The PDK used here is ASAP7 with modified .lib files: the timing, capacitance and power values were changed, while the .lef, .gds and wire RC files are unchanged. All results below are for the modified .lib, and differ from what the original PDK gives.

===== config.mk =====
export PLATFORM = asap7
export DESIGN_NAME = pwm_level_ctrl
export DESIGN_NICKNAME = d
export VERILOG_FILES = /design/src/rtl/pwm_level_ctrl.sv
export SDC_FILE = /design/constraint.sdc
export NUM_CORES = 1
export LEC_CHECK = 0
export ABC_AREA = 1
export BUFFER_PORTS_ARGS = -buffer_cell BUFx2_ASAP7_75t_R
export CORE_MARGIN = 1
export CORE_UTILIZATION = 55
export CORNER = WC
export CTS_BUF_LIST = BUFx8_ASAP7_75t_R
export DETAILED_ROUTE_END_ITERATION = 6
export PLACE_DENSITY = 0.81
export SLEW_MARGIN = 20
export SYNTH_ARGS = -nofsm -noshare
export SYNTH_HDL_FRONTEND = slang
export SYNTH_SLANG_ARGS = --single-unit
export WC_NLDM_LIB_FILES = /design/modified/asap7sc7p5t_AO_RVT_SS_nldm_211120.lib /design/modified/asap7sc7p5t_INVBUF_RVT_SS_nldm_220122.lib /design/modified/asap7sc7p5t_OA_RVT_SS_nldm_211120.lib /design/modified/asap7sc7p5t_SIMPLE_RVT_SS_nldm_211120.lib /design/modified/asap7sc7p5t_SEQ_RVT_SS_nldm_220123.lib

===== constraint.sdc =====
# times in ps, capacitances in fF
create_clock -name clk -period 1250 [get_ports clk]
set_input_delay 62.5 -clock clk [delete_from_list [all_inputs] [get_ports clk]]
set_output_delay 62.5 -clock clk [all_outputs]
set_load 3 [all_outputs]

===== src/rtl/pwm_level_ctrl.sv =====
// pwm_level_ctrl: debounced up/down buttons step a saturating 4-bit duty level. Rev 1.0
// Optional hold-to-repeat stepping is enabled by defining PWM_LEVEL_AUTO_REPEAT_EN.
`default_nettype none

module pwm_level_ctrl #(
  parameter int         DB_CYCLES     = 500000,
  parameter logic [3:0] W_INIT        = 4'd0,
  parameter int         REPEAT_DELAY  = 25000000,
  parameter int         REPEAT_CYCLES = 5000000
) (
  input  logic       clk,
  input  logic       rst,
  input  logic       btn_up,
  input  logic       btn_dn,
  output logic [3:0] w,
  output logic       changed
);

  localparam int CW = $clog2(DB_CYCLES);

  logic [1:0] raw;
  logic [1:0] stable;
  logic [1:0] press;
  logic [1:0] step;
  logic       up_step;
  logic       dn_step;

  // Bit 0 is the up button, bit 1 the down button.
  assign raw = {btn_dn, btn_up};

  for (genvar i = 0; i < 2; i++) begin : g_btn
    logic          sync1;
    logic          sync2;
    logic          st;
    logic          st_d;
    logic          pr;
    logic [CW-1:0] cnt;

    always_ff @(posedge clk) begin
      if (rst) begin
        sync1 <= 1'b0;
        sync2 <= 1'b0;
        st    <= 1'b0;
        st_d  <= 1'b0;
        pr    <= 1'b0;
        cnt   <= '0;
      end else begin
        sync1 <= raw[i];
        sync2 <= sync1;
        if (sync2 == st) begin
          cnt <= '0;
        end else if (cnt == CW'(DB_CYCLES - 1)) begin
          st  <= ~st;
          cnt <= '0;
        end else begin
          cnt <= cnt + 1'b1;
        end
        st_d <= st;
        pr   <= st & ~st_d;
      end
    end

    assign stable[i] = st;
    assign press[i]  = pr;
  end

`ifdef PWM_LEVEL_AUTO_REPEAT_EN
  localparam int HMAX = (REPEAT_DELAY > REPEAT_CYCLES) ? REPEAT_DELAY : REPEAT_CYCLES;
  localparam int HW   = $clog2(HMAX + 1);

  logic [HW-1:0] hold_cnt;
  logic          hold_phase;
  logic [1:0]    rep;
  logic          one_held;
  logic          fire;

  // Counter starts with the debounced press, so the first repeat lands
  // REPEAT_DELAY cycles after the press step reaches w.
  assign one_held = stable[0] ^ stable[1];
  assign fire     = hold_phase ? (hold_cnt == HW'(REPEAT_CYCLES))
                               : (hold_cnt == HW'(REPEAT_DELAY));

  always_ff @(posedge clk) begin
    if (rst || !one_held) begin
      hold_cnt   <= '0;
      hold_phase <= 1'b0;
      rep        <= 2'b00;
    end else if (fire) begin
      hold_cnt   <= HW'(1);
      hold_phase <= 1'b1;
      rep        <= stable;
    end else begin
      hold_cnt   <= hold_cnt + 1'b1;
      rep        <= 2'b00;
    end
  end

  assign step = press | rep;
`else
  assign step = press;
`endif

  assign up_step = step[0] & ~step[1];
  assign dn_step = step[1] & ~step[0];

  always_ff @(posedge clk) begin
    if (rst) begin
      w       <= W_INIT;
      changed <= 1'b0;
    end else begin
      changed <= 1'b0;
      if (up_step && (w != 4'd15)) begin
        w       <= w + 4'd1;
        changed <= 1'b1;
      end else if (dn_step && (w != 4'd0)) begin
        w       <= w - 4'd1;
        changed <= 1'b1;
      end
    end
  end

endmodule

`default_nettype wire


===== asap7_excerpts/config.mk =====
# From asap7/config.mk (excerpt)
# The design's config.mk overrides what is set with ?=.
export DONT_USE_CELLS          = *x1p*_ASAP7* *xp*_ASAP7*
export DONT_USE_CELLS          += SDF* ICG*
export MIN_ROUTING_LAYER       ?= M2
export MIN_CLK_ROUTING_LAYER   ?= M4
export MAX_ROUTING_LAYER       ?= M7

===== asap7_excerpts/tech.lef =====
# From asap7/lef/asap7_tech_1x_201209.lef (excerpt)
LAYER M1
  TYPE ROUTING ;
  DIRECTION VERTICAL ;
  PITCH 0.036 ;
  WIDTH 0.018 ;
END M1
LAYER M2
  TYPE ROUTING ;
  DIRECTION HORIZONTAL ;
  WIDTH 0.018 ;
  PITCH 0.045 0.036 ;
END M2
LAYER M3
  TYPE ROUTING ;
  DIRECTION VERTICAL ;
  PITCH 0.036 ;
  WIDTH 0.018 ;
END M3
LAYER M4
  TYPE ROUTING ;
  DIRECTION HORIZONTAL ;
  PITCH 0.048 ;
  WIDTH 0.024 ;
END M4
LAYER M5
  TYPE ROUTING ;
  DIRECTION VERTICAL ;
  PITCH 0.048 ;
  WIDTH 0.024 ;
END M5
LAYER M6
  TYPE ROUTING ;
  DIRECTION HORIZONTAL ;
  PITCH 0.064 ;
  WIDTH 0.032 ;
END M6
LAYER M7
  TYPE ROUTING ;
  DIRECTION VERTICAL ;
  PITCH 0.064 ;
  WIDTH 0.032 ;
  TYPE ROUTING ;
  DIRECTION VERTICAL ;
END M7
# From asap7/lef/asap7sc7p5t_28_R_1x_220121a.lef (excerpt)
SITE asap7sc7p5t
  CLASS CORE ;
  SIZE 0.054 BY 0.270 ;
END asap7sc7p5t

===== asap7_excerpts/setRC.tcl =====
# From asap7/setRC.tcl (excerpt)
# kohm/um and fF/um, for estimates until the routed wires are extracted.
set_layer_rc -layer M2 -resistance 4.62311E-02 -capacitance 1.84542E-01
set_layer_rc -layer M3 -resistance 3.63251E-02 -capacitance 1.53955E-01
set_layer_rc -layer M4 -resistance 2.03083E-02 -capacitance 1.89434E-01
set_layer_rc -layer M5 -resistance 1.93005E-02 -capacitance 1.71593E-01
set_layer_rc -layer M6 -resistance 1.18619E-02 -capacitance 1.76146E-01
set_layer_rc -layer M7 -resistance 1.25311E-02 -capacitance 1.47030E-01
set_wire_rc -signal -resistance 3.23151E-02 -capacitance 1.73323E-01
set_wire_rc -clock -resistance 5.13971E-02 -capacitance 1.44549E-01

===== asap7_excerpts/modified/cells.lib =====
/* modified .lib (not the original values) */
/* An excerpt, not the whole library; the values are the modified ones that the flow read. It holds,
   for a selection of cell families, the type with the most total area after synthesis of run 1.
   Some cells of the worst setup path after layout of run 1 are included. Some of that path's arcs
   have their delay table, with only the index points near the path's slews and loads. Where several
   tables fit an arc's edges, the slowest sets its delay; tables that set no delay on this path are
   left out. The other tables are samples, cut to their first index points. Units and nominal
   conditions, the same in each file, are given once. Other cells, attributes and tables are
   omitted. */
/* /design/modified/asap7sc7p5t_AO_RVT_SS_nldm_211120.lib (modified) */
library (asap7sc7p5t_AO_RVT_SS_nldm_211120) {
  delay_model : table_lookup;
  capacitive_load_unit (1,ff);
  leakage_power_unit : "1pW";
  time_unit : "1ps";
  voltage_unit : "1V";
  nom_voltage : 0.63;
  lu_table_template (delay_template_7x7_x1) {
    variable_1 : input_net_transition;
    variable_2 : total_output_net_capacitance;
  }
  cell (AO21x1_ASAP7_75t_R) {
    area : 0.08748;
    leakage_power () {
      value : 2919.89;
    }
    pin (Y) {
      direction : output;
      function : "(A1 * A2) + (B)";
      max_capacitance : 46.08;
    }
    pin (A1) {
      direction : input;
      capacitance : 0.689438;
      rise_capacitance : 0.689438;
      fall_capacitance : 0.67946;
    }
    pin (A2) {
      direction : input;
      capacitance : 0.707858;
      rise_capacitance : 0.707539;
      fall_capacitance : 0.707858;
    }
    pin (B) {
      direction : input;
      capacitance : 0.709049;
      rise_capacitance : 0.703957;
      fall_capacitance : 0.709049;
    }
  }
  cell (AOI21x1_ASAP7_75t_R) {
    area : 0.11664;
    pin (Y) {
      direction : output;
      function : "(!A1 * !B) + (!A2 * !B)";
      max_capacitance : 23.04;
      timing () {
        related_pin : "A1";
        timing_sense : negative_unate;
        timing_type : combinational;
        cell_rise (delay_template_7x7_x1) {
          index_1 ("10, 20, 40, 80");
          index_2 ("5.76, 11.52");
          values ( \
            "57.3206, 100.769", \
            "60.4012, 103.916", \
            "66.2024, 109.797", \
            "78.1459, 121.798" \
          );
        }
      }
    }
    pin (A1) {
      direction : input;
      capacitance : 1.37946;
      rise_capacitance : 1.36789;
      fall_capacitance : 1.37946;
    }
    pin (A2) {
      direction : input;
      capacitance : 1.18637;
      rise_capacitance : 1.18637;
      fall_capacitance : 1.18336;
    }
    pin (B) {
      direction : input;
      capacitance : 1.42891;
      rise_capacitance : 1.42891;
      fall_capacitance : 1.42608;
    }
  }
}
/* /design/modified/asap7sc7p5t_INVBUF_RVT_SS_nldm_220122.lib (modified) */
library (asap7sc7p5t_INVBUF_RVT_SS_nldm_211120) {
  lu_table_template (delay_template_7x7_x1) {
    variable_1 : input_net_transition;
    variable_2 : total_output_net_capacitance;
  }
  power_lut_template (power_template_7x7_x1) {
    variable_1 : input_transition_time;
    variable_2 : total_output_net_capacitance;
  }
  cell (BUFx6f_ASAP7_75t_R) {
    area : 0.1458;
    leakage_power () {
      value : 7355.02;
    }
    pin (Y) {
      direction : output;
      function : "A";
      max_capacitance : 184.32;
      timing () {
        related_pin : "A";
        timing_sense : positive_unate;
        timing_type : combinational;
        cell_rise (delay_template_7x7_x1) {
          index_1 ("5, 10, 20");
          index_2 ("2.88, 5.76");
          values ( \
            "29.5682, 35.0227", \
            "32.307, 37.8543", \
            "37.57, 42.979" \
          );
        }
      }
    }
    pin (A) {
      direction : input;
      capacitance : 1.23116;
      rise_capacitance : 1.23116;
      fall_capacitance : 1.22982;
    }
  }
  cell (INVx1_ASAP7_75t_R) {
    area : 0.04374;
    leakage_power () {
      value : 1407.24;
    }
    pin (Y) {
      direction : output;
      function : "!A";
      max_capacitance : 46.08;
      timing () {
        related_pin : "A";
        timing_sense : negative_unate;
        timing_type : combinational;
        cell_rise (delay_template_7x7_x1) {
          index_1 ("5, 10, 20");
          index_2 ("0.72, 1.44");
          values ( \
            "7.94882, 11.6986", \
            "9.3644, 13.1401", \
            "12.168, 16.023" \
          );
        }
      }
      internal_power () {
        related_pin : "A";
        rise_power (power_template_7x7_x1) {
          index_1 ("5, 10, 20");
          index_2 ("0.72, 1.44");
          values ( \
            "0.111219, 0.112936", \
            "0.10804, 0.110487", \
            "0.104397, 0.106089" \
          );
        }
      }
    }
    pin (A) {
      direction : input;
      capacitance : 0.567191;
      rise_capacitance : 0.567191;
      fall_capacitance : 0.56655;
    }
  }
}
/* /design/modified/asap7sc7p5t_OA_RVT_SS_nldm_211120.lib (modified) */
library (asap7sc7p5t_OA_RVT_SS_nldm_211120) {
  lu_table_template (delay_template_7x7_x1) {
    variable_1 : input_net_transition;
    variable_2 : total_output_net_capacitance;
  }
  cell (OA21x2_ASAP7_75t_R) {
    area : 0.10206;
    leakage_power () {
      value : 2595.51;
    }
    pin (Y) {
      direction : output;
      function : "(A1 * B) + (A2 * B)";
      max_capacitance : 92.16;
      timing () {
        related_pin : "A1";
        timing_sense : positive_unate;
        timing_type : combinational;
        cell_rise (delay_template_7x7_x1) {
          index_1 ("5, 10, 20");
          index_2 ("1.44, 2.88, 5.76");
          values ( \
            "35.9348, 42.8394, 54.8907", \
            "37.7568, 44.6709, 56.7261", \
            "41.865, 48.7462, 60.8105" \
          );
        }
      }
    }
    pin (A1) {
      direction : input;
      capacitance : 0.769508;
      rise_capacitance : 0.762496;
      fall_capacitance : 0.769508;
    }
    pin (A2) {
      direction : input;
      capacitance : 0.814386;
      rise_capacitance : 0.814386;
      fall_capacitance : 0.813217;
    }
    pin (B) {
      direction : input;
      capacitance : 0.797412;
      rise_capacitance : 0.797412;
      fall_capacitance : 0.78832;
    }
  }
}
/* /design/modified/asap7sc7p5t_SIMPLE_RVT_SS_nldm_211120.lib (modified) */
library (asap7sc7p5t_SIMPLE_RVT_SS_nldm_211120) {
  lu_table_template (delay_template_7x7_x1) {
    variable_1 : input_net_transition;
    variable_2 : total_output_net_capacitance;
  }
  power_lut_template (power_template_7x7_x1) {
    variable_1 : input_transition_time;
    variable_2 : total_output_net_capacitance;
  }
  cell (AND2x2_ASAP7_75t_R) {
    area : 0.08748;
    leakage_power () {
      value : 2235.88;
    }
    pin (Y) {
      direction : output;
      function : "(A * B)";
      max_capacitance : 92.16;
      timing () {
        related_pin : "A";
        timing_sense : positive_unate;
        timing_type : combinational;
        cell_rise (delay_template_7x7_x1) {
          index_1 ("5, 10");
          index_2 ("1.44, 2.88");
          values ( \
            "29.7482, 35.713", \
            "31.2473, 37.2092" \
          );
        }
      }
    }
    pin (A) {
      direction : input;
      capacitance : 0.492246;
      rise_capacitance : 0.492246;
      fall_capacitance : 0.480869;
    }
    pin (B) {
      direction : input;
      capacitance : 0.539427;
      rise_capacitance : 0.538877;
      fall_capacitance : 0.539427;
    }
  }
  cell (FAx1_ASAP7_75t_R) {
    area : 0.20412;
    leakage_power () {
      value : 4196.14;
    }
    pin (CON) {
      direction : output;
      function : "(!A * !B) + (!A * !CI) + (!B * !CI)";
      max_capacitance : 46.08;
    }
    pin (SN) {
      direction : output;
      function : "(A * B * !CI) + (A * !B * CI) + (!A * B * CI) + (!A * !B * !CI)";
      max_capacitance : 46.08;
      timing () {
        related_pin : "CON";
        timing_sense : negative_unate;
        timing_type : combinational_rise;
        when : "(!A * !B * CI)";
        cell_rise (delay_template_7x7_x1) {
          index_1 ("40, 80, 160, 320");
          index_2 ("0.72, 1.44");
          values ( \
            "30.6897, 39.1092", \
            "39.768, 51.254", \
            "51.347, 66.9984", \
            "66.3141, 87.1913" \
          );
        }
      }
    }
    pin (A) {
      direction : input;
      capacitance : 1.66461;
      rise_capacitance : 1.66461;
      fall_capacitance : 1.66134;
    }
    pin (B) {
      direction : input;
      capacitance : 1.82137;
      rise_capacitance : 1.82036;
      fall_capacitance : 1.82137;
    }
    pin (CI) {
      direction : input;
      capacitance : 1.38214;
      rise_capacitance : 1.37758;
      fall_capacitance : 1.38214;
    }
  }
  cell (NAND2x1_ASAP7_75t_R) {
    area : 0.08748;
    leakage_power () {
      value : 1193.28;
    }
    pin (Y) {
      direction : output;
      function : "(!A) + (!B)";
      max_capacitance : 46.08;
      timing () {
        related_pin : "A";
        timing_sense : negative_unate;
        timing_type : combinational;
        cell_rise (delay_template_7x7_x1) {
          index_1 ("5, 10, 20");
          index_2 ("0.72, 1.44");
          values ( \
            "11.926, 15.7076", \
            "13.236, 17.05", \
            "16.0545, 19.8454" \
          );
        }
      }
    }
    pin (A) {
      direction : input;
      capacitance : 1.27636;
      rise_capacitance : 1.27636;
      fall_capacitance : 1.23154;
    }
    pin (B) {
      direction : input;
      capacitance : 1.27573;
      rise_capacitance : 1.27561;
      fall_capacitance : 1.27573;
    }
  }
  cell (NOR2x1_ASAP7_75t_R) {
    area : 0.08748;
    leakage_power () {
      value : 2339.88;
    }
    pin (Y) {
      direction : output;
      function : "(!A * !B)";
      max_capacitance : 46.08;
      timing () {
        related_pin : "A";
        timing_sense : negative_unate;
        timing_type : combinational;
        cell_rise (delay_template_7x7_x1) {
          index_1 ("20, 40");
          index_2 ("0.72, 1.44, 2.88");
          values ( \
            "14.5377, 18.2662, 25.6075", \
            "17.6136, 22.0477, 29.7606" \
          );
        }
      }
      timing () {
        related_pin : "B";
        timing_sense : negative_unate;
        timing_type : combinational;
        cell_fall (delay_template_7x7_x1) {
          index_1 ("40, 80, 160, 320");
          index_2 ("1.44, 2.88, 5.76");
          values ( \
            "20.3833, 26.8045, 37.9563", \
            "27.8244, 36.6361, 50.0864", \
            "38.2618, 50.6791, 69.2542", \
            "53.171, 70.3332, 95.3396" \
          );
        }
      }
      internal_power () {
        related_pin : "B";
        rise_power (power_template_7x7_x1) {
          index_1 ("5, 10, 20");
          index_2 ("0.72, 1.44, 2.88");
          values ( \
            "0.195179, 0.198019, 0.199579", \
            "0.189946, 0.193353, 0.196203", \
            "0.185724, 0.188496, 0.192751" \
          );
        }
      }
    }
    pin (A) {
      direction : input;
      capacitance : 1.06243;
      rise_capacitance : 1.03179;
      fall_capacitance : 1.06243;
    }
    pin (B) {
      direction : input;
      capacitance : 1.07989;
      rise_capacitance : 1.07989;
      fall_capacitance : 1.07794;
    }
  }
  cell (XOR2x2_ASAP7_75t_R) {
    area : 0.16038;
    leakage_power () {
      value : 6385.57;
    }
    pin (Y) {
      direction : output;
      function : "(A * !B) + (!A * B)";
      max_capacitance : 92.16;
      timing () {
        related_pin : "A";
        timing_sense : positive_unate;
        timing_type : combinational;
        when : "!B";
        cell_rise (delay_template_7x7_x1) {
          index_1 ("5, 10, 20");
          index_2 ("1.44, 2.88");
          values ( \
            "38.228, 45.2938", \
            "39.9136, 46.9644", \
            "42.8174, 49.8679" \
          );
        }
      }
    }
    pin (A) {
      direction : input;
      capacitance : 1.16921;
      rise_capacitance : 1.08124;
      fall_capacitance : 1.16921;
    }
    pin (B) {
      direction : input;
      capacitance : 1.2436;
      rise_capacitance : 1.2436;
      fall_capacitance : 1.23255;
    }
  }
}
/* /design/modified/asap7sc7p5t_SEQ_RVT_SS_nldm_220123.lib (modified) */
library (asap7sc7p5t_SEQ_RVT_SS_nldm_220123) {
  lu_table_template (delay_template_7x7) {
    variable_1 : input_net_transition;
    variable_2 : total_output_net_capacitance;
  }
  power_lut_template (passive_power_template_7x1) {
    variable_1 : input_transition_time;
  }
  cell (DFFHQNx1_ASAP7_75t_R) {
    area : 0.2916;
    leakage_power () {
      value : 5414.97;
    }
    pin (QN) {
      direction : output;
      function : "IQN";
      max_capacitance : 46.08;
      timing () {
        related_pin : "CLK";
        timing_sense : non_unate;
        timing_type : rising_edge;
        cell_rise (delay_template_7x7) {
          index_1 ("40, 80, 160");
          index_2 ("5.76, 11.52, 23.04");
          values ( \
            "170.185, 223.003, 325.805", \
            "184.592, 237.398, 340.177", \
            "205.039, 257.863, 360.62" \
          );
        }
      }
    }
    pin (CLK) {
      direction : input;
      capacitance : 0.513634;
      rise_capacitance : 0.513552;
      fall_capacitance : 0.513634;
      internal_power () {
        when : "(!D * !QN)";
        fall_power (passive_power_template_7x1) {
          index_1 ("5, 10");
          values ( \
            "0.613771, 0.610911" \
          );
        }
      }
    }
    pin (D) {
      direction : input;
      capacitance : 0.603435;
      rise_capacitance : 0.603435;
      fall_capacitance : 0.596456;
    }
    ff (IQN,IQNN) {
      clocked_on : "CLK";
      next_state : "!D";
    }
  }
}

Results with the modified .lib:
Yosys cells after proc, flatten, opt, wreduce, memory -nomap -nowiden. Index checks and enable logic that the tools add are counted.

Register bits: 53. Latch bits: 0. RAM bits: 0. Memory bits (read-only): 0. Bits of input ports: 4. Output and inout bits: 5. Word-level logic and storage cells: 47. Memories kept: 0.

Add/subtract/negate cells: 4. Multiply operators: 0. Divide/modulo/power cells: 0. Magnitude comparators: 0. Equality and inequality tests: 5. Shift-type cells: 0. Muxes and demuxes: 4. Bitwise logic cells: 12. Reduce and logical (&&, ||, !) cells: 8.

Operator list (count): $add 19x1->19 const B (2); $eq 19x19->1 const B (2); $mux 4 (2); $not 1->1 (8); $reduce_or 3->1 (2); $add 4x1->4 const B (1); $and 1x1->1 (4); $ne 4x4->1 const B (1); $reduce_and 2->1 (2); $reduce_bool 4->1 (1); $sub 4x1->4 const B (1); $eq 1x1->1 (2); $logic_and 1x1->1 (2); $mux 1 (2); $reduce_bool 2->1 (1).

Depth between registers and ports, before layout. Gate-level depths: netlist of run 1.

Depth after elaboration: 5. Depth in mapped cells: 9.

Worst setup path after synthesis of run 1. No wires, ideal clock.

Path kind: flip-flop to flip-flop. Start: reg w[1]. End: reg w[1]. Arrival: 409.5 ps. Slack: 800.2 ps. Stages on the path, launching flop included: 6. Path buffers: 0. Path through: DFFHQNx1 > NOR2x1 > AOI21x1 > FAx1 > NOR2x1 > NOR2x1.

Cells in the longest elaborated chain, start to end: 3.

RTL lines: start: declaration (line 15) `output logic [3:0] w,`; start signal: assignment (line 113) `w <= w + 4'd1;`; start signal: assignment (line 116) `w <= w - 4'd1;`; $sub 4x1->4 (tied with other cells) (line 116); $mux 4 (tied with other cells) (line 115) `end else if (dn_step && (w != 4'd0)) begin`; $mux 4 / $reduce_bool 2->1 (equally long branches).

Several ways; a longest one is shown, not always the timed one. The select of a mux whose other input is x is not followed. A chain may end at the register's enable or synchronous reset.

Worst setup path in the final report of run 1. Same ends and word-level chain as after synthesis.

The excerpt's cells in the synthesized netlist of run 1.
Instances and area: DFFHQNx1 (count 53, area 15.455 µm²); NOR2x1 (count 83, area 7.261 µm²); INVx1 (count 45, area 1.968 µm²); NAND2x1 (count 18, area 1.575 µm²); AND2x2 (count 13, area 1.137 µm²); XOR2x2 (count 6, area 0.962 µm²); BUFx6f (count 3, area 0.437 µm²); OA21x2 (count 3, area 0.306 µm²); AO21x1 (count 3, area 0.262 µm²); AOI21x1 (count 2, area 0.233 µm²); FAx1 (count 1, area 0.204 µm²); other types (14) (count 89, area 13.895 µm²); all cells (count 319, area 43.696 µm²).

Worst setup path after layout of run 1, arc by arc. Loads are pin plus wire capacitance. Wire resistance can move a delay away from a plain table lookup.

Path kind: flip-flop to flip-flop. Clock arrival at the launching flip-flop: 106.2 ps.

Arc by arc: DFFHQNx1 (timing arc CLK -> QN, transitions rise -> rise, wire delay to the input 0.0 ps, input transition 43.2 ps, fanout 6, output load 6.42 fF, cell delay 177.2 ps, arrival at the output 283.4 ps); NOR2x1 (timing arc B -> Y, transitions rise -> fall, wire delay to the input 0.4 ps, input transition 151.2 ps, fanout 1, output load 1.51 fF, cell delay 37.6 ps, arrival at the output 321.4 ps); AOI21x1 (timing arc A1 -> Y, transitions fall -> rise, wire delay to the input 0.1 ps, input transition 38.8 ps, fanout 4, output load 5.97 fF, cell delay 67.1 ps, arrival at the output 388.7 ps); FAx1 (timing arc CI -> CON, transitions rise -> fall, wire delay to the input 0.6 ps, input transition 115.6 ps, fanout 2, output load 2.07 fF, cell delay 71.8 ps, arrival at the output 461.1 ps); FAx1 (timing arc CON -> SN, transitions fall -> rise, wire delay to the input 0.0 ps, input transition 92.6 ps, fanout 1, output load 1.19 fF, cell delay 49.5 ps, arrival at the output 510.6 ps); NOR2x1 (timing arc A -> Y, transitions rise -> fall, wire delay to the input 0.1 ps, input transition 99.4 ps, fanout 1, output load 1.11 fF, cell delay 31.1 ps, arrival at the output 541.9 ps); NOR2x1 (timing arc A -> Y, transitions fall -> rise, wire delay to the input 0.1 ps, input transition 29.8 ps, fanout 1, output load 0.68 fF, cell delay 15.8 ps, arrival at the output 557.8 ps).

Arrival: 557.8 ps. Required time: 1336.5 ps. Slack: 778.7 ps.

Results with the modified .lib:
==> results of run 1 <==
## area by class of cell
cell class                      instances  area [µm²]  area share
Clock buffer                            5      0.8748     0.01888
Multi-Input combinational cell        213       25.25      0.5450
Sequential cell                        53       15.45      0.3335
Clock inverter                          3      0.1895    0.004091
Inverter                               45       1.968     0.04248
Timing Repair Buffer                   10      0.7290     0.01573
Tap cell                               64       1.866     0.04028
## worst max path at each step
stage	endpoint	from	cells past startpoint	slack [ps]
after floorplan	w[1]	w[1]	5	800
after global placement	w[1]	w[1]	5	786
after detailed placement	w[1]	w[1]	5	777
after CTS	w[1]	w[1]	5	776
after global routing	w[1]	w[1]	5	761
final	w[1]	w[1]	5	779
## where the power goes
group | total, W | internal, W | switching (W)
combinational | 0.00000217 | 0.000000536 | 0.00000110
sequential | 0.0000538 | 0.0000535 | 0.000000135
clock | 0.0000270 | 0.0000133 | 0.0000137
total | 0.0000831 | 0.0000673 | 0.0000150
## state kept, by name, summed over array words and instances, names as in the netlist
signal and flops:
g_btn.sync1 2, g_btn.sync2 2, g_btn.cnt 38, g_btn.st 2, g_btn.st_d 2, g_btn.pr 2, changed 1, w 4
## kinds of logic (layout without fill, tap and decap cells)
kind of cell | Yosys count | after routing | synth area share
AND/OR/NAND/NOR | 192 | 192 | 0.5105
AO/OA/AOI/OAI | 8 | 8 | 0.01835
flip-flops | 53 | 53 | 0.3537
adder cells (fa/ha/maj) | 1 | 1 | 0.004671
XOR/XNOR | 12 | 12 | 0.04438
buffers and inverters | 53 | 63 | 0.06840
## repair_timing
item / CTS / global route
endpoints found under the hold margin: 2 / 0
gates resized for setup: 0 / 0
hold buffers: 2 / 0
## per-stage QoR
stage	setup slack (ps)	total power (W)	hold WS, ps
final	778.7	0.00008306	26.72
after CTS	776.3	0.00008345	25.37
after global placement	786.5	0.00005831	93.44
after global routing	760.6	0.00008459	23.32
after detailed placement	777.3	0.00005833	93.82
after floorplan	800.2	0.00005833	69.70
## metal layers
metal / GRT usage / up-vias / share of wire
M1: - / 991 / -
M2: 0.1307 / 1270 / 0.44
M3: 0.1193 / 50 / 0.50
M4: 0.01304 / 7 / 0.038
M5: 0.01667 / 0 / 0.015
M6: 0 / 0 / 0
M7: 0 / - / 0
## layout by cell type (no fill, tap or decap)
cell type  Yosys  layout
AOI21x1        2       2
DFFHQNx1      53      53
NAND2x1       18      18
NAND3x1        9       9
BUFx8          0       5
BUFx2          2      10
INVx1         45      45
NOR3x2         8       8
INVx2          0       2
XOR2x1         1       1
AND3x4         1       1
FAx1           1       1
NAND3x2        1       1
AND3x1        12      12
XOR2x2         6       6
AO21x1         3       3
NOR2x1        83      83
OA21x2         3       3
NAND2x2        5       5
NOR2x2         7       7
INVx3          0       1
NOR3x1        29      29
XNOR2x2        5       5
AND4x1         6       6
AND2x2        13      13
## synth_stat cells, types with 3 or more instances
library cell,instances,share of area
AND2x2,13,0.026
AND3x1,12,0.024
AND4x1,6,0.014
AO21x1,3,0.0060
BUFx6f,3,0.010
DFFHQNx1,53,0.35
INVx1,45,0.045
NAND2x1,18,0.036
NAND2x2,5,0.017
NAND3x1,9,0.033
NOR2x1,83,0.17
NOR2x2,7,0.023
NOR3x1,29,0.11
NOR3x2,8,0.053
OA21x2,3,0.0070
XNOR2x2,5,0.018
XOR2x2,6,0.022
## critical path: cells and delay by family, from the launching register on
kind / cells / cell delay [ps]
AOI/OAI and AO/OA: 1 / 67
adders and majority gates: 1 / 121
DFF: 1 / 177
and+or+nand+nor: 3 / 85
==> flow_summary_export.csv, run 1 <==
group,metric,value,unit
place,place_hpwl,400.8,µm
synthesis,syn_inst,319,
worst_setup_path,rrSetupSlack,779,ps
drt,drt-initial-drc-count,40,
synthesis,synth_top_flop_cell,"DFFHQNx1",
final_layout,antenna_cells,0,
place,gp_congestion,0.5500,
worst_setup_path,cpPeakStageDelay,177,ps
drt,postRouteAntennaNets,0,
final_layout,stdcell_count,393,
worst_setup_path,cp-end-kind,"register",
final_layout,nets,333,
power,leakagePower,796.6,nW
global_route,track_usage,0.05774,
final_layout,utilization,0.6056,
drt,wl_m3,261,µm
synthesis,yosysWarningCount,1,
worst_setup_path,critPathRequiredTime,1337,ps
min_path,hold_path_class,"in -> reg",
final_layout,n_fill_cell,390,
timing,slew_headroom,0.2828,
power,powerDensity,1793,mW/mm²
timing,setup-tns-final,0,ps
drt,wl,524,µm
synthesis,syn_nets,324,
floorplanning,die_h,10.91,µm
timing,worst_pin_slew,229.5,ps
run,maxCapViolations,0,
worst_setup_path,crit_arrival,558,ps
global_route,grt_pass1_vias,2260,
synthesis,synthArstFlopShare,0,
floorplanning,start_util,0.5711,
drt,post_drt_wl_per_cell,1.333,µm
worst_setup_path,critPathLaunchType,"register",
global_route,grt_max_degree,17,
floorplanning,io_pins,9,
min_path,min_from,"btn_dn",
worst_setup_path,reg2reg_depth,5,
drt,drcViolationCount,0,
timing,period_needed,471.3,ps
drt,via_count,2318,
worst_setup_path,rr_endpoint,"w[1]",
power,irDropWorstVdd,0.0007952,V
timing,max_freq,2122,MHz
min_path,min_to,"g_btn[1].sync1",
global_route,grt_pass1_wl,928,µm
drt,vias_per_cell,5.898,
synthesis,yosys_register_bits,53,
clock_tree,cts_buffer_depth,2,
synthesis,ys_seq_area_frac,0.3537,
timing,rsz0062_at_grt,"false",
worst_setup_path,cp_cell_sequence,"NOR2x1 -> AOI21x1 -> FAx1 -> NOR2x1 -> NOR2x1",
run_status,status,"finished clean",
global_route,gr-total-overflow,0,
final_layout,fin_area,46.34,µm²
floorplanning,design.core.area,76.52,µm²
timing,setup-violations-final,0,
drt,m4_length,20,µm
worst_setup_path,rr_startpoint,"w[1]",
clock_tree,clock-root-buffer,"BUFx8",
floorplanning,num_rows,32,
synthesis,synth.avg_cell_area,0.1370,µm²
clock_tree,cts_num_sinks,53,
drt,drt_first_pass_iters,2,
worst_setup_path,path_common_cell,"NOR2x1",
timing,finalMaxSlewViolations,0,
floorplanning,die_area,119.1,µm²
final_layout,final_layout_size_suffix_gt1_frac,0.2036,
worst_setup_path,setup.worst_path.class,"reg -> reg",
clock_tree,cts_setup_buffers,0,
timing,fin_skew,7.471,ps
clock_tree,cts_max_level,2,
worst_setup_path,crit_fanout,6,
place,dp_cells,383,
clock_tree,cts_tree,"built",
clock_tree,numCtsBuffers,5,
place,placed_area,45.13,µm²
synthesis,synth_area,43.70,µm²
clock_tree,clk_latency,107,ps
timing,hold_viol,0,
timing,min_period_over_period,0.3770,
final_layout,syn_to_final_growth,6.040,%
min_path,min_delay_path_depth,3,
clock_tree,clkSlewWorstSetupHoldPaths,43,ps
place,io_buffers,8,
worst_setup_path,cp_slowest_cell,"DFFHQNx1",
synthesis,ys_types,25,
floorplanning,dieWidth,10.91,µm
drt,m2Wirelength,233,µm
No activity file was read; power rests on OpenSTA's default activity.
==> run 2, diff against run 1 <==
Settings changed: PLACE_DENSITY 0.81 to 0.84.
Clock period 1250 ps to 390 ps, I/O delays scaled along.
Results with the modified .lib:
==> flow_summary_export.csv, run 2 (synthesized netlist as in run 1, its figures left out) <==
group,metric,value,unit
drt,drt-initial-drc-count,41,
drt,wl_m3,319,µm
final_layout,largest_reg_flops,38,
drt,m4_length,25,µm
worst_setup_path,cp-end-kind,"register",
global_route,gr-total-overflow,0,
power,powerDensity,5029,mW/mm²
run_status,violations,"setup timing",
timing,slew_headroom,0.5828,
drt,drt_first_pass_iters,2,
final_layout,nets,402,
drt,vias_per_cell,5.711,
worst_setup_path,crit_fanout,3,
worst_setup_path,rr_startpoint,"w[2]",
clock_tree,clk_latency,107,ps
drt,wl,614,µm
final_layout,reg_top3,"g_btn.cnt: 38 flops, w: 4 flops",
floorplanning,num_rows,32,
clock_tree,clock-root-buffer,"BUFx8",
timing,worst_pin_slew,133.5,ps
worst_setup_path,crit_arrival,504,ps
global_route,track_usage,0.06650,
final_layout,layout_commonest_cell,"NOR2x1",
worst_setup_path,crit_path_end,"w[1]",
drt,m2Wirelength,261,µm
final_layout,syn_to_final_growth,21.76,%
worst_setup_path,critPathRequiredTime,476,ps
timing,period_needed,417.3,ps
clock_tree,cts_buffer_depth,2,
timing,holdWs,7.135,ps
clock_tree,cts_max_level,2,
min_path,min_from,"rst",
place,place_hpwl,462.5,µm
final_layout,layout_common_cells,"NOR2x1 (79), BUFx2 (57), DFFHQNx1 (53)",
power,total_power,0.0002676,W
floorplanning,start_util,0.5711,
clock_tree,clkSlewWorstSetupHoldPaths,43,ps
drt,via_count,2633,
drt,post_drt_wl_per_cell,1.332,µm
clock_tree,cts_tree,"built",
drt,drcViolationCount,0,
power,irDropWorstVdd,0.002090,V
final_layout,n_fill_cell,354,
worst_setup_path,reg2reg_depth,6,
run,maxCapViolations,0,
final_layout,antenna_cells,0,
floorplanning,design.core.area,76.52,µm²
floorplanning,dieWidth,10.91,µm
timing,min_period_over_period,1.070,
worst_setup_path,setup.worst_path.class,"reg -> reg",
timing,max_freq,2396,MHz
global_route,grt_pass1_vias,2524,
global_route,grt_pass1_wl,1.053,mm
place,io_buffers,8,
floorplanning,io_pins,9,
timing,hold_viol,0,
min_path,hold_path_class,"in -> reg",
timing,finalMaxSlewViolations,0,
clock_tree,numCtsBuffers,5,
timing,setup-tns-final,-142.2,ps
floorplanning,die_area,119.1,µm²
worst_setup_path,rrSetupSlack,-27,ps
floorplanning,die_h,10.91,µm
timing,fin_skew,6.069,ps
timing,setup-violations-final,19,
place,gp_congestion,0.5177,
worst_setup_path,critPathLaunchType,"register",
worst_setup_path,rr_endpoint,"w[1]",
place,preCtsSetupSlack,-15.27,ps
drt,postRouteAntennaNets,0,
timing,setup_slack,-27.34,ps
timing,rsz0062_at_grt,"true",
final_layout,utilization,0.6953,
worst_setup_path,crit_start,"w[2]",
final_layout,regMostFlops,"g_btn.cnt",
global_route,grt_max_degree,16,
power,leakagePower,1042,nW
run_status,status,"finished, violations left",
clock_tree,cts_num_sinks,53,
final_layout,final_layout_size_suffix_gt1_frac,0.3703,
run 2: layer usage:
metal / vias up / part of all wire / GRT usage
M1: 1128 / - / -
M7: - / 0 / 0
M4: 6 / 0.041 / 0.01872
M2: 1437 / 0.43 / 0.1481
M3: 62 / 0.52 / 0.1395
M5: 0 / 0.013 / 0.01563
M6: 0 / 0 / 0
run 2: what timing repair did:
action,in CTS,in global routing
setup endpoints to repair,32,46
resized for setup,23,13
endpoints found under the hold margin,7,0
pin swaps,7,15
hold buffers,5,0
setup buffers,10,7
cloned,1,0
run 2: cell type report:
cell class | count | area (µm²) | area share
Tap cell | 64 | 1.866 | 0.03508
Clock inverter | 2 | 0.1604 | 0.003015
Multi-Input combinational cell | 214 | 25.89 | 0.4867
Timing Repair Buffer | 78 | 6.867 | 0.1291
Inverter | 45 | 2.085 | 0.03919
Clock buffer | 5 | 0.8748 | 0.01644
Sequential cell | 53 | 15.45 | 0.2905
run 2: worst min-delay path by stage:
stage / to / slack (ps) / depth (start not counted)
CTS: g_btn[1].st_d / 9 / 3
floorplan: g_btn[0].sync1 / 27 / 1
detailed placement: g_btn[0].sync1 / 66 / 2
global placement: g_btn[1].sync1 / 65 / 2
global route: w[0] / 6 / 3
finish: w[0] / 7 / 3
run 2: power breakdown:
| group | switching (W) | leakage (nW) | internal [W] |
|---|---|---|---|
| clock network | 0.0000449 | 26.4 | 0.0000426 |
| logic | 0.00000401 | 785 | 0.00000316 |
| registers | 0.000000408 | 230 | 0.000171 |
| total | 0.0000494 | 1040 | 0.000217 |
run 2: through the flow:
step                      std cells  cell area (µm²)
after floorplan                 319            44.00
after global placement          432            49.24
after detailed placement        432            49.24
after CTS                       454            52.27
after global routing            461            53.20
final                           461            53.20
run 2: critical path, stage by stage, from the launching register on:
cell and delay (ps):
DFFHQNx1 124, BUFx3 57, NOR2x2 14, AOI21x1 49, FAx1 112, NOR2x1 27, NOR2x1 14
==> run 3, diff against run 2 <==
Settings changed: SETUP_SLACK_MARGIN from default to 30.0.
Results with the modified .lib:
==> flow_summary_export.csv, run 3 (synthesized netlist as in run 1, its figures left out) <==
group,metric,value,unit
worst_setup_path,critPathLaunchType,"register",
power,powerDensity,4904,mW/mm²
timing,max_freq,2445,MHz
drt,post_drt_wl_per_cell,1.346,µm
timing,setup_slack,-19.05,ps
clock_tree,numCtsBuffers,5,
final_layout,syn_to_final_growth,24.69,%
drt,postRouteAntennaNets,0,
floorplanning,die_h,10.91,µm
final_layout,antenna_cells,0,
global_route,track_usage,0.06831,
floorplanning,die_area,119.1,µm²
final_layout,regMostFlops,"g_btn.cnt",
drt,drt-initial-drc-count,85,
worst_setup_path,reg2reg_depth,6,
floorplanning,io_pins,9,
drt,m4_length,20,µm
timing,slew_headroom,0.5797,
place,io_buffers,8,
final_layout,layout_commonest_cell,"NOR2x1",
worst_setup_path,crit_arrival,489,ps
final_layout,n_fill_cell,338,
timing,holdWs,8.743,ps
run_status,status,"finished, violations left",
worst_setup_path,rr_startpoint,"w[3]",
place,gp_congestion,0.5219,
worst_setup_path,cp_cell_sequence,"BUFx3 -> AND4x1 -> NOR2x1 -> NOR2x2 -> XOR2x1 -> NOR2x1",
timing,finalMaxSlewViolations,0,
global_route,grt_max_degree,16,
floorplanning,start_util,0.5711,
min_path,min_from,"rst",
power,irDropWorstVdd,0.002548,V
final_layout,seqCellArea,15.47,µm²
clock_tree,clock-root-buffer,"BUFx8",
timing,hold_viol,0,
power,leakagePower,1092,nW
worst_setup_path,crit_fanout,6,
final_layout,final_layout_size_suffix_gt1_frac,0.3965,
worst_setup_path,path_common_cell,"NOR2x1",
worst_setup_path,path_depth,6,
worst_setup_path,cp-end-kind,"register",
global_route,grt_pass1_wl,1.110,mm
timing,period_needed,409.0,ps
final_layout,layout_common_cells,"NOR2x1 (76), BUFx2 (53), DFFHQNx1 (52)",
worst_setup_path,path_buf_inv,1,
floorplanning,design.core.area,76.52,µm²
floorplanning,dieWidth,10.91,µm
worst_setup_path,critPathTopFamily,"flip-flops",
timing,rsz0062_at_grt,"true",
timing,setup-violations-final,26,
worst_setup_path,crit_start,"w[3]",
final_layout,nets,405,
clock_tree,cts_tree,"built",
drt,drcViolationCount,0,
timing,fin_skew,6.167,ps
global_route,gr-total-overflow,0,
run_status,violations,"setup timing",
clock_tree,cts_buffer_depth,2,
final_layout,largest_reg_flops,38,
final_layout,reg_top3,"g_btn.cnt: 38 flops, w: 4 flops",
power,total_power,0.0002672,W
clock_tree,clkSlewWorstSetupHoldPaths,43,ps
global_route,grt_pass1_vias,2679,
min_path,hold_path_class,"in -> reg",
timing,min_period_over_period,1.049,
drt,via_count,2613,
worst_setup_path,cpPeakStageDelay,145,ps
min_path,min_delay_path_depth,3,
timing,setup-tns-final,-170.7,ps
worst_setup_path,setup.worst_path.class,"reg -> reg",
worst_setup_path,cp_slowest_cell,"DFFHQNx1",
timing,worst_pin_slew,134.5,ps
final_layout,stdcell_count,465,
drt,vias_per_cell,5.619,
floorplanning,num_rows,32,
place,dp_cells,433,
drt,drt_first_pass_iters,2,
run,maxCapViolations,0,
clock_tree,cts_max_level,2,
drt,wl,626,µm
clock_tree,cts_num_sinks,53,
place,place_hpwl,456.7,µm
worst_setup_path,critPathRequiredTime,470,ps
clock_tree,clk_latency,106,ps
final_layout,multiInputGateArea,26.49,µm²
drt,m2Wirelength,263,µm
drt,wl_m3,333,µm
drt,topRoutingLayerUsed,"M5",
==> run 3: report_power, final <==
group | internal (W) | switching, W
combinational | 0.00000325 | 0.00000414
sequential | 0.000171 | 0.000000406
clock | 0.0000426 | 0.0000442
==> run 3: what timing repair did <==
item | CTS | global route
pin swaps | 30 | 9
setup buffers | 14 | 4
setup endpoints to repair | 47 | 48
cloned | 1 | 0
hold buffers | 5 | 0
resized for setup | 43 | 2
endpoints found under the hold margin | 7 | 0
==> run 3: layer usage <==
layer	vias to the layer above	GRT usage
M1	1131	-
M2	1433	0.1553
M3	43	0.1462
M4	6	0.01103
M5	0	0.01667
M6	0	0
M7	-	0
==> run 3: path summary, 6_finish.rpt <==
check | end | slack (ps)
max reg2reg | w[0] | -19
min reg2reg | g_btn[1].sync2 | 92
min | changed | 9
max | w[0] | -19
==> run 3: area by class of cell <==
type / count / share of cell area
clock buffer: 5 / 0.01606
clock inverter: 3 / 0.003479
inverter: 45 / 0.03880
multi-input combinational: 214 / 0.4862
sequential: 53 / 0.2839
tap: 64 / 0.03425
timing repair buffer: 81 / 0.1373
==> run 3: tightest hold or removal path, cell delays in order <==
cell    delay [ps]
BUFx2           28
BUFx2           76
NOR2x1          28
==> run 3: through the flow <==
stage,cell area (µm²),utilization,worst slack (ps)
CTS,54.05,0.7064,-17.71
detailed placement,50.04,0.6540,-40.31
floorplan,44.67,-,-35.04
global route,54.49,0.7121,-31.85
finish,54.49,0.7121,-19.05
global placement,50.04,0.6540,-34.73
